<file path="src/rtl/onehot_seq_pkg.sv">
// Shared encodings for the one-hot sequencer: command opcodes, FSM states and
// rotation directions.
package onehot_seq_pkg;

  typedef enum logic [1:0] {
    OP_LOAD  = 2'b00,
    OP_STEP  = 2'b01,
    OP_RUN   = 2'b10,
    OP_CLEAR = 2'b11
  } op_e;

  typedef enum logic {
    ST_IDLE = 1'b0,
    ST_RUN  = 1'b1
  } state_e;

  localparam logic DIR_LEFT  = 1'b0;
  localparam logic DIR_RIGHT = 1'b1;

endpackage

</file>
<file path="src/rtl/onehot_decode.sv">
// Combinational binary-index to one-hot decoder; 2**SEL_W outputs.
module onehot_decode #(
  parameter int SEL_W = 3
) (
  input  logic [SEL_W-1:0]      idx,
  output logic [(1<<SEL_W)-1:0] onehot
);

  // Set exactly the bit selected by idx.
  always_comb begin
    onehot      = '0;
    onehot[idx] = 1'b1;
  end

endmodule

</file>
<file path="src/rtl/onehot_sequencer.sv">
// Registered one-hot select with LOAD / STEP / RUN / CLEAR commands and a
// two-state RUN FSM that auto-rotates for a programmed number of edges.
module onehot_sequencer
  import onehot_seq_pkg::*;
#(
  parameter  int SEL_W     = 3,
  parameter  int CNT_W     = 8,
  parameter  int RESET_IDX = 0,
  localparam int OUT_W     = 1 << SEL_W
) (
  input  logic             clk,
  input  logic             rst_n,
  input  logic             cmd_valid,
  output logic             cmd_ready,
  input  logic [1:0]       cmd_op,
  input  logic             cmd_dir,
  input  logic [SEL_W-1:0] cmd_idx,
  input  logic [CNT_W-1:0] cmd_cnt,
  input  logic             abort,
  output logic [OUT_W-1:0] out_onehot,
  output logic [SEL_W-1:0] out_idx,
  output logic             out_valid,
  output logic             done
);

  localparam logic [SEL_W-1:0] RESET_SEL = SEL_W'(RESET_IDX);
  localparam logic [OUT_W-1:0] RESET_OH  = OUT_W'(1) << RESET_IDX;

  state_e             state_r, state_s;
  logic [CNT_W-1:0]   cnt_r, cnt_s;
  logic               dir_r, dir_s;
  logic [OUT_W-1:0]   onehot_r, onehot_s;
  logic [SEL_W-1:0]   idx_r, idx_s;
  logic               valid_r, valid_s;
  logic               done_r, done_s;

  logic               step_dir_s;
  logic [OUT_W-1:0]   step_oh_s;
  logic [SEL_W-1:0]   step_idx_s;
  logic [OUT_W-1:0]   load_oh_s;

  onehot_decode #(.SEL_W(SEL_W)) u_decode (
    .idx    (cmd_idx),
    .onehot (load_oh_s)
  );

  // A RUN rotates in its latched direction; a STEP uses the live command bit.
  assign step_dir_s = (state_r == ST_RUN) ? dir_r : cmd_dir;

  // One-position rotation of both the vector and its index; a cleared vector stays zero.
  always_comb begin
    step_oh_s  = onehot_r;
    step_idx_s = idx_r;
    if (step_dir_s == DIR_RIGHT) begin
      step_oh_s  = {onehot_r[0], onehot_r[OUT_W-1:1]};
      step_idx_s = idx_r - SEL_W'(1);
    end else begin
      step_oh_s  = {onehot_r[OUT_W-2:0], onehot_r[OUT_W-1]};
      step_idx_s = idx_r + SEL_W'(1);
    end
  end

  // Next-state and next-output logic for command accept and the RUN sequence.
  always_comb begin
    state_s  = state_r;
    cnt_s    = cnt_r;
    dir_s    = dir_r;
    onehot_s = onehot_r;
    idx_s    = idx_r;
    valid_s  = valid_r;
    done_s   = 1'b0;
    case (state_r)
      ST_IDLE: begin
        if (cmd_valid) begin
          case (cmd_op)
            OP_LOAD: begin
              onehot_s = load_oh_s;
              idx_s    = cmd_idx;
              valid_s  = 1'b1;
            end
            OP_STEP: begin
              onehot_s = step_oh_s;
              idx_s    = step_idx_s;
            end
            OP_RUN: begin
              state_s = ST_RUN;
              cnt_s   = cmd_cnt;
              dir_s   = cmd_dir;
            end
            OP_CLEAR: begin
              onehot_s = '0;
              idx_s    = '0;
              valid_s  = 1'b0;
            end
            default: begin
              state_s = ST_IDLE;
            end
          endcase
        end else begin
          state_s = ST_IDLE;
        end
      end
      ST_RUN: begin
        // abort outranks the final count so a cut-short run never reports done
        if (abort) begin
          state_s = ST_IDLE;
        end else if (cnt_r == '0) begin
          state_s = ST_IDLE;
          done_s  = 1'b1;
        end else begin
          onehot_s = step_oh_s;
          idx_s    = step_idx_s;
          cnt_s    = cnt_r - CNT_W'(1);
        end
      end
      default: begin
        state_s = ST_IDLE;
      end
    endcase
  end

  // State and output registers.
  always_ff @(posedge clk or negedge rst_n) begin
    if (!rst_n) begin
      state_r  <= ST_IDLE;
      cnt_r    <= '0;
      dir_r    <= DIR_LEFT;
      onehot_r <= RESET_OH;
      idx_r    <= RESET_SEL;
      valid_r  <= 1'b1;
      done_r   <= 1'b0;
    end else begin
      state_r  <= state_s;
      cnt_r    <= cnt_s;
      dir_r    <= dir_s;
      onehot_r <= onehot_s;
      idx_r    <= idx_s;
      valid_r  <= valid_s;
      done_r   <= done_s;
    end
  end

  assign cmd_ready  = (state_r == ST_IDLE);
  assign out_onehot = onehot_r;
  assign out_idx    = idx_r;
  assign out_valid  = valid_r;
  assign done       = done_r;

endmodule
</file>
<file path="config.mk">
export PLATFORM = asap7
export DESIGN_NAME = onehot_sequencer
export DESIGN_NICKNAME = d
export VERILOG_FILES = /design/src/rtl/onehot_seq_pkg.sv /design/src/rtl/onehot_decode.sv /design/src/rtl/onehot_sequencer.sv
export SDC_FILE = /design/constraint.sdc
export NUM_CORES = 1
export LEC_CHECK = 0
export BUFFER_PORTS_ARGS = -buffer_cell BUFx2_ASAP7_75t_R
export CORE_MARGIN = 2
export CORE_UTILIZATION = 53
export CORNER = BC
export DETAILED_ROUTE_END_ITERATION = 16
export HOLD_SLACK_MARGIN = 5.0
export PLACE_DENSITY = 0.79
export SLEW_MARGIN = 10
export SYNTH_ARGS = -nofsm -noshare
export SYNTH_HDL_FRONTEND = slang
export SYNTH_HIERARCHICAL = 1
export SYNTH_MINIMUM_KEEP_SIZE = 0
export SYNTH_SLANG_ARGS = --single-unit
</file>
<file path="constraint.sdc">
# times in ps, capacitances in fF
create_clock -name clk -period 555 [get_ports clk]
set_clock_uncertainty 15 [all_clocks]
set_input_delay 83.25 -clock clk [delete_from_list [all_inputs] [get_ports clk]]
set_output_delay 83.25 -clock clk [all_outputs]
set_load 10 [all_outputs]
</file>
==> run metrics, run 1 <==
Post-Synthesis Cells=170; Setup Viol. Count Final=0; first-pass GRT wire length=738 um; Final Util=66.05%; leakage power=12.36 nW; Final Power=249.1 uW; Post-Syn Area=22.72 sq um; Core Region=40.24 sq um; family with the most delay on the worst path=flip-flops; Sink Count=23; Tightest Pin Transition=128.3 ps; worst r2r src=state_r; CTS H-tree lvls=1; Die X-Extent=10.55 um; Final nets=239; CP Data Required Time=563 ps; element type at the critical path end=register; Max-Cap Viols=0; Mapped Avg Cell Area=0.1336 sq um; router iterations before antenna repair=3; CTS Buffer Depth=2; DR vias=1693; DR iter-0 viols=76; final worst path period share=54.10%; Seq/Total Area, Yosys=38.38%; Crit path largest cell delay=92 ps; power per cell area=9373 nW/um^2; Root Buffer=BUFx2; routed wl M4=45 um; Inserted Clock Buffers=3; R2R Setup Slk=255 ps; number of global-route vias before repair=1575; wl on M2=170 um; Worst-Skew Late Latency=35 ps; post-CTS setup buffers=0; post-DP HPWL=361 um; Syn-to-layout area delta=17.01%; post-route cell area=26.58 sq um; Starting Density=56.45%; vias per inst=6.389; worst hold path class=reg -> reg; WL/cell=1.698 um; Worst Path Max Fanout=19; Cells after DPL=261; Final WS setup=254.7 ps; M3 wire length=208 um; CTS tree=built; num ports=32; Setup CP Type=reg -> reg; largest net degree at the start of global routing=24; Chip Height=10.55 um; outcome=finished clean; flops & latches, synth=23; Ant. Diodes=0; Post-Route WL=450 um; CP Buf/Inv Count=1; RSZ-0062 raised after global routing=no; post-route antenna net violation count=0; CTS Hold Buffers Added=0; critical path, cell by cell=NAND2x1 -> OAI21x1 -> INVx6 -> FAx1 -> XNOR2x2 -> AO21x1 -> AO22x2; Hold Path Cell Cnt=1; Die ar.=111.2 sq um; Final Critical Period=300.3 ps; total gr overflow=0; worst hold start=cnt_r[6]; fin. max-slew vios=0; All-Layer GR Usage=4.962%; share of cells above drive strength 1=32.42%; PortBufs=31; Worst setup SP type=register; Crit-path slowest cell=DFFASRHQNx1; yosys warns=33; Finished Layout Cells=265; Yosys cell types=35; peak supply drop=0.002546 V; placed cell area=26.29 sq um; RR Endpoint=out_idx[2]; Fmax achieved=3330 MHz; worst r2r path cells=7; post-CTS sizing=0; routability cong.=0.5530; TNS Setup=0 ps; WHS Endpoint=cnt_r[6]; Final Hold Fails=0; final worst hold slack=31.03 ps; Reg clk slew, reported paths=28 ps; FP Rows=23; max_slew headroom=59.91%; worst slack, placed=258.6 ps; DRC Markers=0; Worst EP arrival=308 ps
## report_power, final
group	internal (mW)	leakage [nW]	switching [mW]
registers	0.0778	2.71	0.0244
clock network	0.00969	0.174	0.0183
logic	0.0475	9.48	0.0714
## Yosys cell counts, drive strengths merged
master | count | area share, %
TIEHI | 1 | 0.19
AND4 | 4 | 2.1
NAND2 | 30 | 12
FA | 1 | 0.90
AO221 | 3 | 2.0
OA211 | 2 | 1.0
AO22 | 3 | 1.9
XNOR2 | 2 | 1.5
OAI21 | 5 | 2.6
OAI22 | 2 | 1.3
AND2 | 2 | 0.77
AO21 | 8 | 3.1
AOI22 | 1 | 0.64
INV | 31 | 6.6
OA21 | 11 | 4.9
AOI21 | 4 | 2.1
DFFASRHQN | 23 | 38
AOI211 | 1 | 0.77
NOR2 | 5 | 1.9
AND3 | 10 | 4.7
OR3 | 1 | 0.39
AO32 | 12 | 6.2
BUF | 8 | 4.4
## layout by cell type, fill, tap and decap left out, types with 7 or more instances in the layout
cell         count
BUFx2           35
NAND2x1         29
INVx1           26
DFFASRHQNx1     23
TIEHIx1         23
AO32x1          12
OA21x2          11
AO21x1           7
## flip-flops by register name, indices dropped and copies added (netlist names)
name and flops:
cnt_r 8, out_idx 3, done 1, out_onehot 8, out_valid 1, state_r 1
dir_r 1
## worst max path at each step
| stage | slack [ps] | endpoint | start | cells past startpoint |
|---|---|---|---|---|
| 3_3_place_gp | 262 | out_idx[2] | state_r | 7 |
| 4_1_cts | 254 | out_idx[2] | state_r | 7 |
| 6_report | 255 | out_idx[2] | state_r | 7 |
| 5_1_grt | 245 | out_idx[2] | state_r | 6 |
| 2_1_floorplan | 298 | out_idx[2] | state_r | 9 |
| 3_5_place_dp | 259 | out_idx[2] | state_r | 7 |
## layout make-up
class	count	area, sq um
Sequential cell	23	8.719
Tie cell	23	1.006
Inverter	31	1.502
Tap cell	46	1.341
Clock buffer	4	0.2916
Multi-Input combinational cell	107	11.46
Fill cell	226	13.66
Timing Repair Buffer	31	2.260
## layer usage
| metal | GRT usage [%] | vias up | share of wire, % |
|---|---|---|---|
| M2 | 11.41 | 913 | 38 |
| M7 | 0 | - | 0 |
| M4 | 1.449 | 20 | 10 |
| M3 | 9.367 | 110 | 46 |
| M1 | - | 650 | - |
| M6 | 0 | 0 | 0 |
| M5 | 1.937 | 0 | 5.6 |
## cells by family after synthesis
group	share of synthesized area, %
simple gates	21.63
buf+inv	10.98
xor+xnor	1.476
flops	38.38
compound gates	26.44
fa+ha+maj	0.8986
other cells	0.1926
Note: power is estimated with default switching activity, not from simulation.
==> inputs of run 2 (changes only) <==
CORE_UTILIZATION = 51   (was 53)
clock period = 245 ps   (was 555 ps; I/O delays follow)
==> run metrics, run 2 (synthesis gave the netlist of run 1 again) <==
router iterations before antenna repair=4; DRC Markers=0; M3 wire length=197 um; share of cells above drive strength 1=36.36%; CTS H-tree lvls=1; FP Rows=24; Chip Height=10.67 um; Fmax achieved=4340 MHz; Crit path largest cell delay=72 ps; CP Buf/Inv Count=1; Setup CP Type=reg -> reg; Syn-to-layout area delta=21.82%; Worst Path Max Fanout=10; most common cell after layout, fill and taps aside=BUFx2; power per cell area=20750 nW/um^2; CP Data Required Time=254 ps; final worst hold slack=6.464 ps; most frequent cells in the layout=BUFx2 (42), NAND2x1 (28), INVx1 (26), DFFASRHQNx1 (23), TIEHIx1 (23); PortBufs=31; worst hold path class=in -> reg; Die ar.=113.9 sq um; Final Util=64.82%; final worst path period share=94.05%; Max-Cap Viols=0; outcome=finished clean; max_slew headroom=78.57%; WL/cell=1.581 um; Worst-Skew Late Latency=35 ps; Sink Count=23; leakage power=13.14 nW; wl on M2=176 um; Worst EP arrival=240 ps; Reg clk slew, reported paths=28 ps; Final Hold Fails=0; routed wl M4=44 um; total gr overflow=0; Crit-path slowest cell=DFFASRHQNx1; Post-Route WL=441 um; post-DP HPWL=339 um; Core Region=42.69 sq um; RSZ-0062 raised after global routing=no; peak supply drop=0.003878 V; Starting Density=53.21%; vias per inst=6.330; post-CTS setup buffers=0; largest net degree at the start of global routing=20; All-Layer GR Usage=4.907%; DR vias=1766; Root Buffer=BUFx2; Ant. Diodes=0; Setup Viol. Count Final=0; fin. max-slew vios=0; CTS Buffer Depth=2; first-pass GRT wire length=733 um; DR iter-0 viols=45; Inserted Clock Buffers=3; family with the most delay on the worst path=flip-flops; num ports=32; Final Critical Period=230.4 ps; CTS tree=built; routability cong.=0.5287; Final nets=251; Die X-Extent=10.67 um; Worst setup SP type=register; critical path, cell by cell=OAI21x1 -> INVx8 -> FAx1 -> XNOR2x1 -> AO32x1 -> AO22x2; number of global-route vias before repair=1606; post-route antenna net violation count=0; Tightest Pin Transition=68.56 ps; element type at the critical path end=register
[run 2: changes by cell type in the layout (fill, tap and decap cells not counted)]
cell	previous run	this run
NAND2x2	1	2
INVx6	1	0
INVx8	0	1
BUFx2	35	42
BUFx3	0	5
NAND2x1	29	28
[run 2: power by group]
group | internal, mW | total [mW] | switching, mW
clock network | 0.0220 | 0.0653 | 0.0433
logic | 0.114 | 0.285 | 0.170
registers | 0.176 | 0.224 | 0.0482
total | 0.313 | 0.574 | 0.262
[run 2: timing repair]
item	4_1_cts	5_1_grt
hold buffers	7	0
hold endpoints to repair	27	0
gates resized for setup	0	0
endpoints found under the setup margin	0	0
[run 2: final timing paths]
kind                       depth (start not counted)  slack (ps)             to      start
max                                                6          15     out_idx[2]    state_r
min                                                3           6      out_valid  cmd_op[0]
max reg2reg                                        6          15     out_idx[2]    state_r
min reg2reg                                        1          31       cnt_r[6]   cnt_r[6]
max in group asynchronous                          4         158  out_onehot[7]      rst_n
min in group asynchronous                          3          13          dir_r      rst_n
[run 2: stage by stage]
stage / worst slack, ps / cells / cell area [sq um] / TNS (ps) / total power [mW]
after CTS: 14.35 / 279 / 27.67 / 0 / 0.5768
after detailed placement: 18.67 / 268 / 26.87 / 0 / 0.5112
after global routing: 9.014 / 279 / 27.67 / 0 / 0.5941
after global placement: 20.34 / 268 / 26.87 / 0 / 0.5091
final: 14.57 / 279 / 27.67 / 0 / 0.5743
after floorplan: -6.661 / 192 / 23.77 / -10.93 / 0.4599
[run 2: cell type report]
type	instances	area (sq um)
multi-input cells	107	11.52
flip-flops and latches	23	8.719
clock buffers	4	0.2916
inverters	31	1.531
well taps	48	1.400
fillers	242	15.02
tie cells	23	1.006
repair buffers	43	3.208
[run 2: worst register-to-register path, stage delays in order (launching register included)]
cell and delay, ps:
DFFASRHQNx1 72, OAI21x1 33, INVx8 15, FAx1 29, XNOR2x1 20, AO32x1 19, AO22x2 17
[run 2: per-layer routing]
metal | global-route usage [%] | vias up | share of wire, %
M1 | - | 675 | -
M2 | 11.67 | 957 | 40
M3 | 8.854 | 116 | 45
M4 | 1.576 | 18 | 10
M5 | 1.917 | 0 | 5.0
M6 | 0 | 0 | 0
M7 | 0 | - | 0
==> inputs of run 3 (changes only) <==
CORE_UTILIZATION = 27   (was 51)
PLACE_DENSITY = 0.49   (was 0.79)
==> run metrics, run 3 (synthesis gave the netlist of run 1 again) <==
Final Util=35.48%; fillcell total=420; final worst hold slack=6.408 ps; most frequent cells in the layout=BUFx2 (43), NAND2x1 (28), INVx1 (26), DFFASRHQNx1 (23), TIEHIx1 (23); routed wl M4=47 um; post-route cell area=28.68 sq um; FP Rows=33; Syn-to-layout area delta=26.25%; routability cong.=0.5276; Worst setup SP type=register; DR iter-0 viols=67; Die ar.=173.5 sq um; Core Region=80.83 sq um; worst r2r path cells=4; Final WS setup=12.30 ps; first-pass GRT wire length=819 um; M3 wire length=239 um; Worst Path Max Fanout=12; share of cells above drive strength 1=37.45%; element type at the critical path end=register; RSZ-0062 raised after global routing=no; worst hold start=cmd_cnt[1]; router iterations before antenna repair=4; max_slew headroom=78.81%; PortBufs=31; Final Hold Fails=0; Setup CP Type=reg -> reg; placed cell area=27.57 sq um; Crit path largest cell delay=72 ps; Final Critical Period=232.7 ps; WL/cell=1.714 um; worst hold path class=in -> reg; Crit-path slowest cell=DFFASRHQNx1; most common cell after layout, fill and taps aside=BUFx2; CTS H-tree lvls=1; RR Endpoint=out_onehot[0]; Inserted Clock Buffers=3; Fmax achieved=4297 MHz; post-CTS setup buffers=0; CP Data Required Time=256 ps; worst r2r src=state_r; Tightest Pin Transition=67.80 ps; fin. max-slew vios=0; CTS Buffer Depth=2; wl on M2=214 um; CTS tree=built; Final nets=255; num ports=32; Final Power=608.3 uW; Root Buffer=BUFx2; DRC Markers=0; vias per inst=5.877; post-DP HPWL=375.2 um; number of global-route vias before repair=1650; Post-Route WL=516 um; final worst path period share=94.98%; Reg clk slew, reported paths=30 ps; leakage power=13.55 nW; power per cell area=21210 nW/um^2; worst slack, placed=16.57 ps; Setup Viol. Count Final=0; Sink Count=23; Hold Path Cell Cnt=4; All-Layer GR Usage=3.546%; post-route antenna net violation count=0; Max-Cap Viols=0; Worst-Skew Late Latency=37 ps; DR vias=1769; critical path, cell by cell=OA211x2 -> OAI22x1 -> BUFx3 -> OA21x2; WHS Endpoint=cnt_r[1]; largest net degree at the start of global routing=16; outcome=finished clean; family with the most delay on the worst path=compound AO/OA/AOI/OAI gates; R2R Setup Slk=12 ps; CP Buf/Inv Count=1; total gr overflow=0; peak supply drop=0.003891 V; Starting Density=28.10%; Die X-Extent=13.17 um; Chip Height=13.17 um; Worst EP arrival=244 ps; Ant. Diodes=0
[run 3: cell count changes in the layout (fill, tap and decap cells not counted), sizes merged]
| cell | delta |
|---|---|
| BUF | +4 |
[run 3: power by group]
part           internal (mW)  switching (mW)
Sequential             0.176          0.0454
Combinational          0.120           0.174
Clock                 0.0446          0.0479
Total                  0.340           0.268
[run 3: layer usage]
| layer | part of all wire (%) | vias up | GRT usage (%) |
|---|---|---|---|
| M1 | - | 682 | - |
| M2 | 41 | 976 | 8.089 |
| M3 | 46 | 99 | 6.672 |
| M4 | 9.1 | 12 | 1.799 |
| M5 | 2.7 | 0 | 0.7140 |
| M6 | 0 | 0 | 0 |
| M7 | 0 | - | 0 |
[run 3: area by class of cell]
class                   count  area, sq um  share of cell area (%)
multi-input cells         107        11.52                   40.16
inverters                  31        1.531                   5.338
repair buffers             47        3.528                   12.30
tie cells                  23        1.006                   3.508
flip-flops and latches     23        8.719                   30.40
well taps                  66        1.925                   6.711
clock buffers               4       0.4520                   1.576
[run 3: how the worst max path moves through the flow]
stage	from	end	slack, ps	cells past startpoint
floorplan	state_r	out_idx[2]	-7	9
global placement	state_r	out_idx[2]	19	6
detailed placement	state_r	out_idx[2]	17	6
CTS	state_r	out_idx[2]	13	6
global route	state_r	out_onehot[0]	6	4
finish	state_r	out_onehot[0]	12	4
[run 3: through the flow]
stage                     TNS, ps  instances
after floorplan            -10.93        192
after global placement          0        288
after detailed placement        0        288
after CTS                       0        301
after global routing            0        301
final                           0        301
[run 3: worst register-to-register path: stages, from the launching register on]
cell,delay (ps)
DFFASRHQNx1,72
OA211x2,50
OAI22x1,30
BUFx3,32
OA21x2,24
[run 3: repair_timing]
action,in CTS,in global routing
endpoints found under the hold margin,27,0
hold buffers,9,0
resized for setup,0,0
endpoints found under the setup margin,0,0
